===== config.mk =====
export PLATFORM = ihp-sg13g2
export DESIGN_NAME = occupancy_monitor_flat
export DESIGN_NICKNAME = d
export VERILOG_FILES = /design/src/rtl/occupancy_monitor_if.sv /design/src/rtl/occupancy_monitor.sv /design/src/flat_wrapper.sv
export SDC_FILE = /design/constraint.sdc
export NUM_CORES = 1
export LEC_CHECK = 0
export BUFFER_PORTS_ARGS = -buffer_cell sg13g2_buf_2
export CAP_MARGIN = 20
export CORE_ASPECT_RATIO = 2
export CORE_MARGIN = 18
export CORE_UTILIZATION = 35
export CTS_BUF_LIST = sg13g2_buf_2 sg13g2_buf_4 sg13g2_buf_8
export CTS_CLUSTER_SIZE = 4
export DETAILED_ROUTE_END_ITERATION = 10
export SETUP_SLACK_MARGIN = 0.05
export SYNTH_ARGS = -nofsm -noshare
export SYNTH_HDL_FRONTEND = slang
export SYNTH_SLANG_ARGS = --single-unit

===== constraint.sdc =====
create_clock -name clk -period 3.7 [get_ports clk]
set_input_delay 0.74 -clock clk [delete_from_list [all_inputs] [get_ports clk]]
set_output_delay 0.74 -clock clk [all_outputs]
set_load 0.03 [all_outputs]

===== src/rtl/occupancy_monitor_if.sv =====
// Beat/result bundle between the door-event collectors and occupancy_monitor.
// The collector side drives beats and clear; the monitor drives counts and fault diagnostics.
interface occupancy_monitor_if #(
   parameter int NDOORS  = 2,
   parameter int NROOMS  = 2,
   parameter int WORDLEN = 8
);
   localparam int RIDX = (NROOMS > 1) ? $clog2(NROOMS) : 1;

   logic                              in_valid;
   logic [2*WORDLEN*NROOMS*NDOORS-1:0] system;
   logic                              clear;
   logic [WORDLEN*NROOMS-1:0]         counts;
   logic                              out_valid;
   logic                              fault;
   logic [1:0]                        fault_kind;
   logic [RIDX-1:0]                   fault_room;

   modport master (
      output in_valid, system, clear,
      input  counts, out_valid, fault, fault_kind, fault_room
   );

   modport slave (
      input  in_valid, system, clear,
      output counts, out_valid, fault, fault_kind, fault_room
   );
endinterface


===== src/rtl/occupancy_monitor.sv =====
// Clocked occupancy tracker: applies per-door entered/exited deltas to every room each beat,
// rejecting the whole beat on a range or ordering violation and latching the first fault.
module occupancy_monitor #(
   parameter int NDOORS        = 2,
   parameter int NROOMS        = 2,
   parameter int WORDLEN       = 8,
   parameter bit HALT_ON_FAULT = 1'b1
) (
   input  logic                 clk,
   input  logic                 rst,
   occupancy_monitor_if.slave   bus
);
   localparam int RIDX   = (NROOMS > 1) ? $clog2(NROOMS) : 1;
   // Two guard bits plus door-count growth keep every candidate exact: no wrap before the range test.
   localparam int SW     = WORDLEN + $clog2(NDOORS) + 2;
   localparam int BEAT_W = 2 * WORDLEN * NROOMS;

   typedef enum logic [1:0] {
      KIND_NONE  = 2'b00,
      KIND_ORDER = 2'b01,
      KIND_RANGE = 2'b10
   } fault_kind_e;

   typedef logic signed [SW-1:0] cand_t;

   logic [NROOMS-1:0][WORDLEN-1:0] r_counts;
   logic                           r_out_valid;
   logic                           r_fault;
   fault_kind_e                    r_fault_kind;
   logic [RIDX-1:0]                r_fault_room;

   cand_t                          w_cand [NROOMS];
   logic [NROOMS-1:0]              w_range_bad;
   logic [NROOMS-1:0]              w_order_bad;
   logic [RIDX-1:0]                w_range_room;
   logic [RIDX-1:0]                w_order_room;
   logic                           w_range_fault;
   logic                           w_order_fault;
   logic                           w_any_fault;
   fault_kind_e                    w_fault_kind;
   logic [RIDX-1:0]                w_fault_room;
   logic                           w_accept;
   logic                           w_first_fault;

   // Candidate count per room: current count plus all entered minus all exited, in signed arithmetic.
   always_comb begin
      for (int r = 0; r < NROOMS; r++) begin
         w_cand[r] = $signed({{(SW-WORDLEN){1'b0}}, r_counts[r]});
         for (int d = 0; d < NDOORS; d++) begin
            w_cand[r] = w_cand[r]
                      + $signed({{(SW-WORDLEN){1'b0}},
                                 bus.system[d*BEAT_W + r*2*WORDLEN + WORDLEN +: WORDLEN]})
                      - $signed({{(SW-WORDLEN){1'b0}},
                                 bus.system[d*BEAT_W + r*2*WORDLEN +: WORDLEN]});
         end
      end
   end

   // Range: negative, or any bit set above the count width. Order: a room holds fewer than the next one.
   always_comb begin
      w_range_bad = '0;
      w_order_bad = '0;
      for (int r = 0; r < NROOMS; r++) begin
         w_range_bad[r] = w_cand[r][SW-1] | (|w_cand[r][SW-2:WORDLEN]);
      end
      for (int r = 0; r < NROOMS - 1; r++) begin
         w_order_bad[r] = (w_cand[r] < w_cand[r+1]);
      end
   end

   // Scanning from the top down leaves the lowest failing room as the final assignment.
   always_comb begin
      w_range_room = '0;
      w_order_room = '0;
      for (int r = NROOMS - 1; r >= 0; r--) begin
         if (w_range_bad[r]) w_range_room = RIDX'(r);
         if (w_order_bad[r]) w_order_room = RIDX'(r);
      end
   end

   always_comb begin
      w_range_fault = |w_range_bad;
      w_order_fault = |w_order_bad;
      w_any_fault   = w_range_fault | w_order_fault;
      w_fault_kind  = KIND_NONE;
      w_fault_room  = '0;
      if (w_range_fault) begin
         w_fault_kind = KIND_RANGE;
         w_fault_room = w_range_room;
      end else if (w_order_fault) begin
         w_fault_kind = KIND_ORDER;
         w_fault_room = w_order_room;
      end
   end

   // A pending clear re-opens acceptance and lets this beat's fault become the recorded first fault.
   always_comb begin
      w_accept      = bus.in_valid && (!r_fault || !HALT_ON_FAULT || bus.clear);
      w_first_fault = !r_fault || bus.clear;
   end

   // NOTE: non-blocking assignments here; a later assignment in the same block wins, so the
   // fault-recording branch below deliberately overrides the clear that precedes it.
   always_ff @(posedge clk) begin
      if (rst) begin
         r_counts     <= '0;
         r_out_valid  <= 1'b0;
         r_fault      <= 1'b0;
         r_fault_kind <= KIND_NONE;
         r_fault_room <= '0;
      end else begin
         r_out_valid <= w_accept;
         if (bus.clear) begin
            r_fault      <= 1'b0;
            r_fault_kind <= KIND_NONE;
            r_fault_room <= '0;
         end
         if (w_accept) begin
            if (w_any_fault) begin
               r_fault <= 1'b1;
               if (w_first_fault) begin
                  r_fault_kind <= w_fault_kind;
                  r_fault_room <= w_fault_room;
               end
            end else begin
               for (int r = 0; r < NROOMS; r++) begin
                  r_counts[r] <= w_cand[r][WORDLEN-1:0];
               end
            end
         end
      end
   end

   assign bus.counts     = r_counts;
   assign bus.out_valid  = r_out_valid;
   assign bus.fault      = r_fault;
   assign bus.fault_kind = r_fault_kind;
   assign bus.fault_room = r_fault_room;

endmodule

===== src/flat_wrapper.sv =====
// flat-port wrapper written by rule: the top's interface ports become plain ports
module occupancy_monitor_flat 
#(
   parameter int NDOORS        = 2,
   parameter int NROOMS        = 2,
   parameter int WORDLEN       = 8,
   parameter bit HALT_ON_FAULT = 1'b1
)
  (clk, rst, bus_in_valid, bus_system, bus_clear, bus_counts, bus_out_valid, bus_fault, bus_fault_kind, bus_fault_room);
  occupancy_monitor_if #(.NDOORS(NDOORS), .NROOMS(NROOMS), .WORDLEN(WORDLEN)) bus_i ();
  input  logic clk;
  input  logic rst;
  input wire logic [$bits(bus_i.in_valid)-1:0] bus_in_valid;
  input wire logic [$bits(bus_i.system)-1:0] bus_system;
  input wire logic [$bits(bus_i.clear)-1:0] bus_clear;
  output wire logic [$bits(bus_i.counts)-1:0] bus_counts;
  output wire logic [$bits(bus_i.out_valid)-1:0] bus_out_valid;
  output wire logic [$bits(bus_i.fault)-1:0] bus_fault;
  output wire logic [$bits(bus_i.fault_kind)-1:0] bus_fault_kind;
  output wire logic [$bits(bus_i.fault_room)-1:0] bus_fault_room;
  assign bus_i.in_valid = bus_in_valid;
  assign bus_i.system = bus_system;
  assign bus_i.clear = bus_clear;
  assign bus_counts = bus_i.counts;
  assign bus_out_valid = bus_i.out_valid;
  assign bus_fault = bus_i.fault;
  assign bus_fault_kind = bus_i.fault_kind;
  assign bus_fault_room = bus_i.fault_room;
  occupancy_monitor #(.NDOORS(NDOORS), .NROOMS(NROOMS), .WORDLEN(WORDLEN), .HALT_ON_FAULT(HALT_ON_FAULT)) u_core (.clk(clk), .rst(rst), .bus(bus_i));
endmodule

==> results, run 1 <==
- The area growth from synthesis to final layout is 18.2%.
- The relative contribution of combinational cells to total power is 84.1%.
- The initial utilization of the core area, before any placement, comes to 35.5%.
- The global route total overflow is 0.
- The post-synthesis instance area is 9160 um2.
- In this run the worst path has a maximum fanout of 7.
- For this floorplan the total number of well-tap instances is 0.
- The final number of max-transition violations is 0.
- The clock passes through at most 2 buffers.
- The setup slack on the worst flop-to-flop path is 0.52 ns.
- The detailed-route via count is 5978.
- At the pin with the least slew margin, the transition time is 0.292 ns.
- The initial antenna violation count came to 0.
- The routed via count divided by cell count is 5.95.
- The completed layout was analyzed and its total power is 3.96 mW.
- The aggregate routed wire length is 21500 um.
- The count of hold-fix buffers inserted at cts is 0.
- The proportion of netlist area held by the largest area contributor is 11.9%.
- The internal portion of the total power is 2.06 mW.
- Yosys attributes the largest share of cell area to sg13g2_xnor2_1 12%, sg13g2_dfrbpq_1 11%, sg13g2_o21ai_1 5.7%.
- The horizontal die dimension is 150 um.
- After clock tree synthesis, the clock-pin slew on the worst setup and hold paths is 0.03 ns.
- For this run, the slowest stage of the critical path takes 0.18 ns.
- The hold violation count in the final report is 0.
- The total number of nets in the final design is 1071.
- The depth of the worst register-to-register path is 30.
- For this design the top-level I/O count stands at 89.
- The switching power of the nets is 1.89 mW.
- The number of library cell types mapped by synthesis is 37.
- Measured along the y axis, the die boundary spans 265 um.
- Grouping stages by cell kind, the critical path spends the most delay in buffers and inverters.
- The clock net in this run drives a total of 21 sinks.
- Among all flip-flop cells after synthesis, the most frequent one is sg13g2_dfrbpq_1.
- TritonCTS built the clock tree.
- The total negative slack is 0 ns.
- The die outline area is 39800 um2.
- The max-fanout violation count is 0.
- The total global routing track utilization is 7.04%.
- The count of buffer and inverter cells on the critical path is 20.
- In this run, synthesis produced a sequential element count of 21.
- Based on the critical path, the design can be clocked at up to 281 MHz.
- The number of I/O port buffers is 88.
- The critical path launch point type is a primary input.
- The mean instance size in the synthesized netlist is 11.4 um2.
- The count of max-cap constraint violations is 0.
- The share of final-layout standard cells stronger than drive strength 1 is 14.7%.
- The first global-routing pass estimated 32700 um of wire.
- Per report_power, the sequential group accounts for 11.7% of the total.
- sg13g2_xnor2_1 takes more of the synthesized area than any other cell.
- The headroom to the max-slew limit is 88.4%.
- The Metal2 layer wirelength in the final routing is 12800 um.
- Clock skew on the completed layout was measured at 0.00218 ns.
- The routed length per placed instance is 21.4 um.
- The CTS buffer count is 5.
- In this run the power density over the cells is 365 nW/um2.
- The clock period could shrink to 3.55 ns.
- The clock reaches the later pin of the worst-skew pair after 0.14 ns.
- STA classifies the critical path endpoint as a flip-flop.
- The cell count after synthesis came out at 801.
- For this run, design rule violations remaining after detail routing come to 0.
- In this run the worst hold path is classified as reg -> reg.
- In this run switching power makes up 47.8% of total power.
- The reg-to-reg critical path startpoint is u_core.bus.counts[1].
- The category of the most critical setup path is in -> reg.
- Wire segments on Metal3 add up to 7560 um in the final route.
- The run finished with clean final reports.
- The number of antenna diodes in the final layout is 0.
- For this run, the number of Yosys warnings is 1.
- The pin count of the biggest net entering global routing is 9.
- For this design, the slowest cell found on the critical path is sg13g2_xnor2_1.
- The analysis attributes to cell leakage a power of 964 nW.
- Counting instances in the post-synthesis netlist gives the leading cell types as 75 x sg13g2_xnor2_1, 70 x sg13g2_nor2_1, 67 x sg13g2_nand2_1.
- The residual antenna-violating net count after detailed routing is 0.
- Wire segments on Metal4 add up to 1100 um in the final route.
- Data arrives at the worst endpoint at 3.58 ns.
- Counting buffers and inverters, the worst setup path is 31 cells deep.
- The number of DRC markers after the initial detailed-route iteration is 358.
- Tracing the worst setup path back leads to its startpoint at bus_system[9].
- At the worst endpoint, the required time is 3.73 ns.
- The proportion of power drawn by the clock network is 4.2%.
- In the post-synthesis netlist, the cell with the most instances is sg13g2_xnor2_1.
- In this run the core area contains 60 standard-cell rows.
- Setup violations remaining at the end of the flow were counted as 0.
- The endpoint identified for the worst register-to-register timing path is u_core.bus.counts[4].
- The congestion estimate from routability-driven global placement came to 0.498.
- The placeable core region is 25800 um2.
- The via count of the first global-routing pass came to 5298.
- After layout, the worst path uses 96.0% of the clock period.
- The buffer cell driving the clock tree root is sg13g2_buf_8.
- After synthesis, flip-flops and latches occupy 11.2% of the total area.
- The worst setup path endpoint is u_core.bus.counts[4].
- The worst supply voltage drop on vdd is 6.21 mV.
- The most numerous cell on the critical path is sg13g2_buf_1.
- The first-pass iteration count of the detailed router is 4.
- The clock tree synthesis step divided the H-tree into 2 levels.
- Detailed placement finished with a half-perimeter wire length of 18300 um.
[layout by cell type (no fill, tap or decap), types with 22 or more instances in the layout]
cell type | synthesis | layout
sg13g2_xor2_1 | 27 | 27
sg13g2_nand3_1 | 39 | 39
sg13g2_xnor2_1 | 75 | 75
sg13g2_nand2_1 | 67 | 65
sg13g2_a221oi_1 | 22 | 22
sg13g2_inv_1 | 30 | 33
sg13g2_buf_2 | 15 | 108
sg13g2_buf_1 | 25 | 118
sg13g2_nor3_1 | 29 | 29
sg13g2_o21ai_1 | 58 | 58
sg13g2_a21oi_1 | 55 | 54
sg13g2_a21o_1 | 24 | 23
sg13g2_and2_1 | 32 | 32
sg13g2_nor2_1 | 70 | 67
sg13g2_nor2b_1 | 32 | 32
[worst min-delay path by stage]
| stage | startpoint | to | depth (start not counted) |
|---|---|---|---|
| floorplan | u_core.bus.fault_kind[0] | u_core.bus.fault_kind[0] | 3 |
| global placement | u_core.bus.fault_room | u_core.bus.fault_room | 4 |
| detailed placement | u_core.bus.fault_room | u_core.bus.fault_room | 4 |
| CTS | u_core.bus.fault_room | u_core.bus.fault_room | 4 |
| global route | u_core.bus.fault_room | u_core.bus.fault_room | 4 |
| finish | u_core.bus.fault_room | u_core.bus.fault_room | 4 |
[power by group through the flow]
stage / clock network, mW / registers [mW] / logic, mW
2_1_floorplan: 0 / 0.496 / 2.25
3_3_place_gp: 0 / 0.469 / 2.92
3_5_place_dp: 0 / 0.470 / 2.95
4_1_cts: 0.169 / 0.467 / 2.96
5_1_grt: 0.180 / 0.477 / 3.66
6_report: 0.166 / 0.464 / 3.33
[repair_timing]
item,in CTS,in global routing
resized for setup,0,19
setup buffers,0,38
setup endpoints to repair,0,19
[worst register-to-register path: cells and delay by family (launching register included)]
family | cells | stage delay [ns]
AO/OA/AOI/OAI | 2 | 0.32
XOR/XNOR | 3 | 0.43
buffers and inverters | 19 | 1.57
flip-flops | 1 | 0.25
multiplexers | 2 | 0.28
AND/OR/NAND/NOR | 4 | 0.21
[flip-flops by register name, summed over array words and instances (netlist names)]
| name | count |
|---|---|
| u_core.bus.counts | 16 |
| u_core.bus.fault_kind | 2 |
| u_core.bus.fault | 1 |
| u_core.bus.fault_room | 1 |
| u_core.bus.out_valid | 1 |
[through the flow]
| step | utilization [%] | hold slack, ns | instances | instance area [um2] | setup slack (ns) |
|---|---|---|---|---|---|
| global route | 42.0 | 0.423 | 1004 | 10800 | -0.0466 |
| global placement | 39.9 | 0.365 | 958 | 10300 | 0.0270 |
| detailed placement | 39.9 | 0.373 | 958 | 10300 | 0.00910 |
| finish | 42.0 | 0.376 | 1004 | 10800 | 0.147 |
| floorplan | - | 0.420 | 821 | 9310 | 0.216 |
| CTS | 40.4 | 0.382 | 966 | 10400 | 0.156 |
[logic make-up after synthesis]
family	synth area share, %
buffers and inverters	8.61
and+or+nand+nor	38.1
DFF	11.2
AOI/OAI and AO/OA	21.5
muxes	4.40
xor gates and xnor gates	16.2
other	0.0792
[area by class of cell]
cell class,instances,area (um2)
multi-input combinational,693,7410
clock buffer,5,118
timing repair buffer,231,1950
inverter,30,163
clock inverter,3,16.3
tie,21,152
sequential,21,1030
fill,1743,15000
[metal layers]
metal   track usage, %  vias up  share of wire [%]
Metal5               0        -                  0
Metal4           0.158        0                5.1
Metal3            8.70      186                 35
Metal2            20.5     2606                 60
Metal1               -     3186                  -
Note: power is estimated with default switching activity, not from simulation.
==> run 2, diff against run 1 <==
ABC_AREA = 1   (was not set)
==> run 2 against run 1 <==
Compared with the run above:
- worst hold slack worse by 0.063 ns
- count of clock-buffer cells in the layout stayed put
- die area is 17% lower
- critical endpoint is now u_core.bus.counts[7]
- largest cell class unchanged
- highest routed layer unchanged
- total power is 68% lower
- sequential share of layout area is 2.7 points higher
- critical path type unchanged
- first-iteration DRC count is 53% lower
- clock power hardly changed
- via count is 26% lower
==> results, run 2 <==
- The number of I/O port buffers is 88.
- After synthesis, flip-flops and latches occupy 14.1% of the total area.
- The max-fanout violation count is 0.
- The final number of max-transition violations is 0.
- For this run, the number of Yosys warnings is 1.
- The delay of the slowest cell on the worst path is 0.18 ns.
- For this run, the top clock speed supported by timing is 300 MHz.
- The sequential cell area is 1030 um2.
- The routed design could run at a clock period as short as 3.34 ns.
- The slowest stage of the critical path belongs to the cell sg13g2_o21ai_1.
- The clock transition at the register clock pins on the worst setup and hold paths after CTS is 0.03 ns.
- The first-pass GRT wire length is 23600 um.
- The commonest cells after synthesis are 202 x sg13g2_nand2_1, 140 x sg13g2_nand3_1, 109 x sg13g2_inv_1.
- Buffers inserted to repair hold after CTS numbered 0.
- The synthesized netlist occupies a cell area of 7310 um2.
- Yosys instantiated no cell more often than sg13g2_nand2_1.
- The detailed-route via count is 4399.
- For this configuration, the core starts out at a cell density of 35.9%.
- The worst-case clock buffer depth is 2.
- The CTS buffer count is 5.
- The required time of the critical path is 3.73 ns.
- Of all nets on the critical path, the largest fanout is 8.
- The category of the most critical setup path is in -> reg.
- The antenna cell count is 0.
- The clock latency at the later pin of the worst-skew pair is 0.15 ns.
- The aggregate routed wire length is 14500 um.
- After detailed routing, the number of remaining DRC violations is 0.
- From synthesis to final layout, the design area changed by 15.2%.
- VDD sags by at most 2.21 mV.
- In this run, the number of DRC markers left after iteration 0 of detailed routing was 169.
- The kind of cell with the highest combined delay along the critical path is simple AND/OR/NAND/NOR gates.
- Setup repair after global routing left no endpoint under its margin.
- The netlist uses 26 different library cells.
- In this run the remaining antenna-violating nets after routing total 0.
- In the final layout, the multi-input gates occupy 5600 um2.
- For this run, the leading register cell type out of synthesis is sg13g2_dfrbpq_1.
- The via count of the first global-routing pass is 4201.
- The register with the most flip-flops in the layout has 16 of them.
- The library cell used most frequently in the layout, excluding fill and tap cells, is sg13g2_nand2_1.
- The design draws 1.29 mW.
- The die covers 33200 um2.
- TritonCTS built the clock tree.
- The count of endpoints failing setup in the final report is 0.
- After floorplanning, the core was divided into 53 placement rows.
- For this run, the post-layout net count is 933.
- The final worst hold slack is 0.313 ns.
- The path class of the tightest hold or removal check is reg -> reg.
- The hold violation count in the final report came to 0.
- Across every metal layer, demand over resource in global routing totals 5.95%.
- The power per standard cell area is 153 nW/um2.
- Dividing the final minimum period by the clock period gives 90.2%.
- Clock tree synthesis selected as its root buffer the cell sg13g2_buf_8.
- By area the synthesized netlist is led by sg13g2_nand2_1 20%, sg13g2_nand3_1 17%, sg13g2_dfrbpq_1 14%.
- The mean instance size in the synthesized netlist is 9.84 um2.
- The CTS sink count is 21.
- The H-tree depth is 2.
- At the end of routability-driven placement, the weighted congestion stood at 0.496.
- The horizontal die dimension is 138 um.
- The placeable core region is 20400 um2.
- Data arrives at the worst endpoint at 3.37 ns.
- The routed via count divided by cell count is 5.08.
- The estimated wirelength of the detail-placed design is 13000 um.
- The most numerous cell on the critical path is sg13g2_nand2_2.
- The worst setup path is launched from a primary input.
- The endpoint type of the worst setup path is a flip-flop.
- The initial antenna violation count is 0.
- After global routing the overflow that remains totals 0.
- The layout has 1427 filler cells.
- The post-route clock skew is 0.00227 ns.
- The first-pass iteration count of the detailed router is 5.
- Summed over all failing endpoints, the final setup total negative slack is 0 ns.
- In the layout the commonest cells are 202 x sg13g2_nand2_1, 140 x sg13g2_nand3_1, 112 x sg13g2_inv_1.
- The analysis attributes to cell leakage a power of 764 nW.
- The total number of tap cells is 0.
- The biggest area consumer among synthesized cells is sg13g2_nand2_1.
- The flow ran to the end, and the final reports show no timing, DRC or antenna violations.
- The count of buffer and inverter cells on the critical path is 4.
- Dividing the detail-routed wire length by the instance count gives 16.8 um.
- The headroom to the max-slew limit is 92.1%.
- The height of the die is 240 um.
- The transition time at the pin with the least slew margin is 0.198 ns.
- Pin placement for this block handled 89 I/O pins.
- The register bit total from synthesis is 21.
- The tool flagged a number of max-cap violations equal to 0.
- The share of final-layout standard cells stronger than drive strength 1 is 23.6%.
- The pin count of the biggest net entering global routing is 9.
- Of the post-synthesis cell area, the dominant cell type holds 20.0%.
- Synthesis produced 743 cells.
==> run 2: cell types whose count changed in the layout (fill, tap and decap cells not counted), moves of 36 or more <==
cell	delta
sg13g2_xnor2_1	-59
sg13g2_o21ai_1	-52
sg13g2_buf_1	-109
sg13g2_nand2_2	+62
sg13g2_nand2_1	+137
sg13g2_nand3_1	+101
sg13g2_inv_1	+79
sg13g2_nor2_1	-36
==> run 2: logic make-up (layout without fill, tap and decap cells) <==
family	count (synthesis)	in the layout	share of synthesized area, %
buffers and inverters	116	219	9.30
xor gates and xnor gates	44	44	8.73
and+or+nand+nor	514	514	61.3
other	1	21	0.0992
DFF	21	21	14.1
AOI/OAI and AO/OA	47	47	6.47
==> run 2: cell type report <==
class / instances / share of cell area (%)
clock buffers: 5 / 1.40
clock inverters: 3 / 0.194
inverters: 110 / 7.13
multi-input cells: 605 / 66.4
flip-flops and latches: 21 / 12.2
tie cells: 21 / 1.81
repair buffers: 101 / 10.9
==> run 2: repair_timing <==
action	CTS	global route
endpoints found under the setup margin	0	9
setup buffers	0	3
resized for setup	0	2
==> run 2: power breakdown <==
| part | internal [mW] | switching, mW |
|---|---|---|
| registers | 0.329 | 0.0105 |
| clock network | 0.102 | 0.0658 |
| logic | 0.299 | 0.479 |
==> run 2: worst paths after layout <==
| check | startpoint | endpoint | slack (ns) | cells past startpoint |
|---|---|---|---|---|
| worst max-delay path | bus_system[8] | u_core.bus.counts[7] | 0.36 | 32 |
| worst min-delay path | u_core.bus.fault_kind[1] | u_core.bus.fault_kind[1] | 0.31 | 2 |
| worst max register to register | u_core.bus.counts[0] | u_core.bus.counts[7] | 0.76 | 31 |
| worst min register to register | u_core.bus.fault_kind[1] | u_core.bus.fault_kind[1] | 0.31 | 2 |
==> run 2: worst reg2reg max path: cells and delay by family, from the launching register on <==
kind / cells / stage delay, ns
compound gates: 2 / 0.25
xor+xnor: 1 / 0.12
flops: 1 / 0.24
buf+inv: 3 / 0.38
simple gates: 25 / 1.83
==> run 2: routing by layer <==
| layer | part of all wire (%) | up-vias | routed length (um) | GRT usage (%) |
|---|---|---|---|---|
| Metal5 | 0 | - | 0 | 0 |
| Metal4 | 2.4 | 0 | 349 | 0.0840 |
| Metal3 | 35 | 59 | 5030 | 7.42 |
| Metal2 | 63 | 1755 | 9130 | 17.7 |
| Metal1 | - | 2585 | - | - |
==> run 2: per-stage QoR <==
stage | instances | cell area, um2 | setup WS (ns) | utilization, %
after global placement | 855 | 8270 | 0.186 | 40.6
after detailed placement | 855 | 8270 | 0.132 | 40.6
final | 866 | 8430 | 0.362 | 41.3
after CTS | 863 | 8400 | 0.280 | 41.2
after floorplan | 763 | 7460 | 0.641 | -
after global routing | 866 | 8430 | 0.0530 | 41.3
==> run 3, diff against run 2 <==
CORE_MARGIN = 30   (was 18)
==> run 3 against run 2 <==
Compared with the run above:
- die area increased by 29%
- fmax increased by 0.85%
- sequential power about the same
- largest power group unchanged
- largest cell class unchanged
- via count increased by 1.7%
- utilization decreased by 0.89 points
- worst hold slack got worse by 0.0091 ns
- highest routed layer unchanged
- final area decreased by 0.30%
==> results, run 3 (same netlist as run 2, synthesis figures left out) <==
- The placed instances occupy a cell area of 8240 um2.
- The die covers 42900 um2.
- Across all register-to-register paths, the minimum setup slack is 0.78 ns.
- The initial antenna violation count came to 0.
- The critical path launch point type is a primary input.
- The max-fanout violation count is 0.
- Clock latency on the worst-skew pair, taken at its later pin, is 0.14 ns.
- TritonCTS built the clock tree.
- The residual antenna-violating net count after detailed routing is 0.
- The worst supply voltage drop on vdd is 6.29 mV.
- Of all nets on the critical path, the largest fanout is 8.
- The H-tree depth is 2.
- Setup violations remaining at the end of the flow were counted as 0.
- After detailed routing, the number of vias per cell comes to 5.18.
- The placeable core region is 20800 um2.
- By startpoint and endpoint, the worst setup path is classified as in -> reg.
- For the worst setup path, the data arrival time is 3.33 ns.
- The reg-to-reg critical path startpoint is u_core.bus.counts[0].
- Static timing analysis puts the maximum clock frequency at 302 MHz.
- The first-pass iteration count of the detailed router is 4.
- The filler cell count is 1454.
- The flip-flop count of the largest register after layout is 16.
- The leading cell type in the layout, fill and taps excluded is sg13g2_nand2_1.
- Counting every sink on the clock net gives 21.
- In this run the worst setup path terminates at u_core.bus.counts[4].
- The routed layout has 4474 vias.
- The total number of nets in the final design is 931.
- The buffer cell driving the clock tree root is sg13g2_buf_8.
- STA classifies the critical path endpoint as a flip-flop.
- The initialized floorplan defines 54 standard-cell rows.
- After the first detailed-routing iteration, the DRC count stood at 151.
- The height of the die is 264 um.
- In the global route stage, overall resource usage came out at 4.90%.
- The source of the critical timing path is bus_system[8].
- After detailed routing, the average wire length per cell comes to 18.1 um.
- The initial core utilization is 35.2%.
- The clock transition at the register clock pins on the worst setup and hold paths after CTS is 0.03 ns.
- Detailed placement finished with a half-perimeter wire length of 14100 um.
- For this design the top-level I/O count stands at 89.
- Hold is met by 0.304 ns.
- The worst hold path belongs to the class reg -> reg.
- Measured in cells, the most critical reg-to-reg path has a length of 32.
- The final number of max-transition violations was 0.
- The hold violation count in the final report is 0.
- The delay of the slowest cell on the worst path is 0.16 ns.
- The number of antenna diodes in the final layout is 0.
- Measured against its own limit, the worst slew margin works out to 91.9%.
- The ratio of final minimum period to clock period is 89.4%.
- In this run the most critical hold path is launched from u_core.bus.fault_kind[0].
- For this run, design rule violations remaining after detail routing come to 0.
- The pin count of the biggest net entering global routing is 9.
- The aggregate routed wire length is 15600 um.
- The required time of the critical path is 3.72 ns.
- Input and output buffers added on the ports amount to 88.
- The weighted congestion at the end of routability-driven global placement is 0.560.
- At the pin with the least slew margin, the transition time is 0.204 ns.
- The total number of tap cells is 0.
- The via count of the first global-routing pass came to 4437.
- The count of max-cap constraint violations is 0.
- The total negative slack is 0 ns.
- The cell that appears most often on the critical path is sg13g2_nand2_2.
- The sequential cell area is 1030 um2.
- The global route total overflow is 0.
- The static leakage power is 789 nW.
- For the finished layout, the period the worst path requires is 3.31 ns.
- The post-route clock skew is 0.00209 ns.
- The footprint of the multi-input gates is 5600 um2.
- The first-pass GRT wire length is 24900 um.
- The cell type of the slowest stage on the worst timing path is sg13g2_o21ai_1.
- Clock tree synthesis inserted a total of 5 buffers.
- The area growth from synthesis to final layout is 14.9%.
- The finished cells cover 8400 um2.
- The library cells used most frequently in the layout, excluding fill and tap cells, are 202 x sg13g2_nand2_1, 140 x sg13g2_nand3_1, 112 x sg13g2_inv_1.
- Cells with a size suffix above 1 make up 23.6% of the layout.
- The power per standard cell area is 152 nW/um2.
- The endpoint identified for the worst register-to-register timing path is u_core.bus.counts[4].
- The run finished with clean final reports.
- The clock passes through at most 2 buffers.
- Setup repair after global routing left no endpoint under its margin.
- The horizontal die dimension is 162 um.
==> run 3: where the power goes <==
part,internal [mW],switching (mW),total [mW]
sequential,0.329,0.0107,0.340
clock,0.102,0.0634,0.166
combinational,0.298,0.476,0.775
==> run 3: worst min path at each step <==
stage	to	slack [ns]	depth (start not counted)
after global routing	u_core.bus.fault_kind[1]	0.33	2
after CTS	u_core.bus.fault_kind[1]	0.31	2
after detailed placement	u_core.bus.fault_kind[1]	0.30	2
after floorplan	u_core.bus.fault_kind[0]	0.37	2
final	u_core.bus.fault_kind[0]	0.30	2
after global placement	u_core.bus.fault_kind[0]	0.29	2
==> run 3: critical path: cells and delay by family <==
family                 cells  cell delay, ns
XOR/XNOR                   1            0.12
AND/OR/NAND/NOR           26            1.89
buffers and inverters      4            0.32
AO/OA/AOI/OAI              2            0.23
==> run 3: cell type report <==
class                   count  area share, %
flip-flops and latches     21           12.2
tie cells                  21           1.81
clock buffers               5           1.40
inverters                 110           7.15
clock inverters             3          0.194
repair buffers             99           10.5
multi-input cells         605           66.7
==> run 3: layer usage <==
| layer | global-route usage, % | vias up | share of wire, % | wire length, um |
|---|---|---|---|---|
| Metal5 | 0 | - | 0 | 0 |
| Metal2 | 11.2 | 1855 | 50 | 7890 |
| Metal4 | 0 | 0 | 1.5 | 232 |
| Metal3 | 8.64 | 43 | 48 | 7520 |
| Metal1 | - | 2576 | - | - |
==> run 3: timing repair <==
action                     CTS  global route
gates resized for setup      0             4
setup buffers                0             2
hold buffers                 0             0
setup endpoints to repair    0            16
==> run 3: per-stage QoR <==
stage	setup slack, ns	utilization, %	std cells	total power, mW
finish	0.390	40.5	864	1.28
global route	0.0521	40.5	864	1.40
floorplan	0.641	-	763	0.959
global placement	0.180	39.7	854	1.10
detailed placement	0.162	39.7	854	1.12
CTS	0.305	40.3	862	1.29
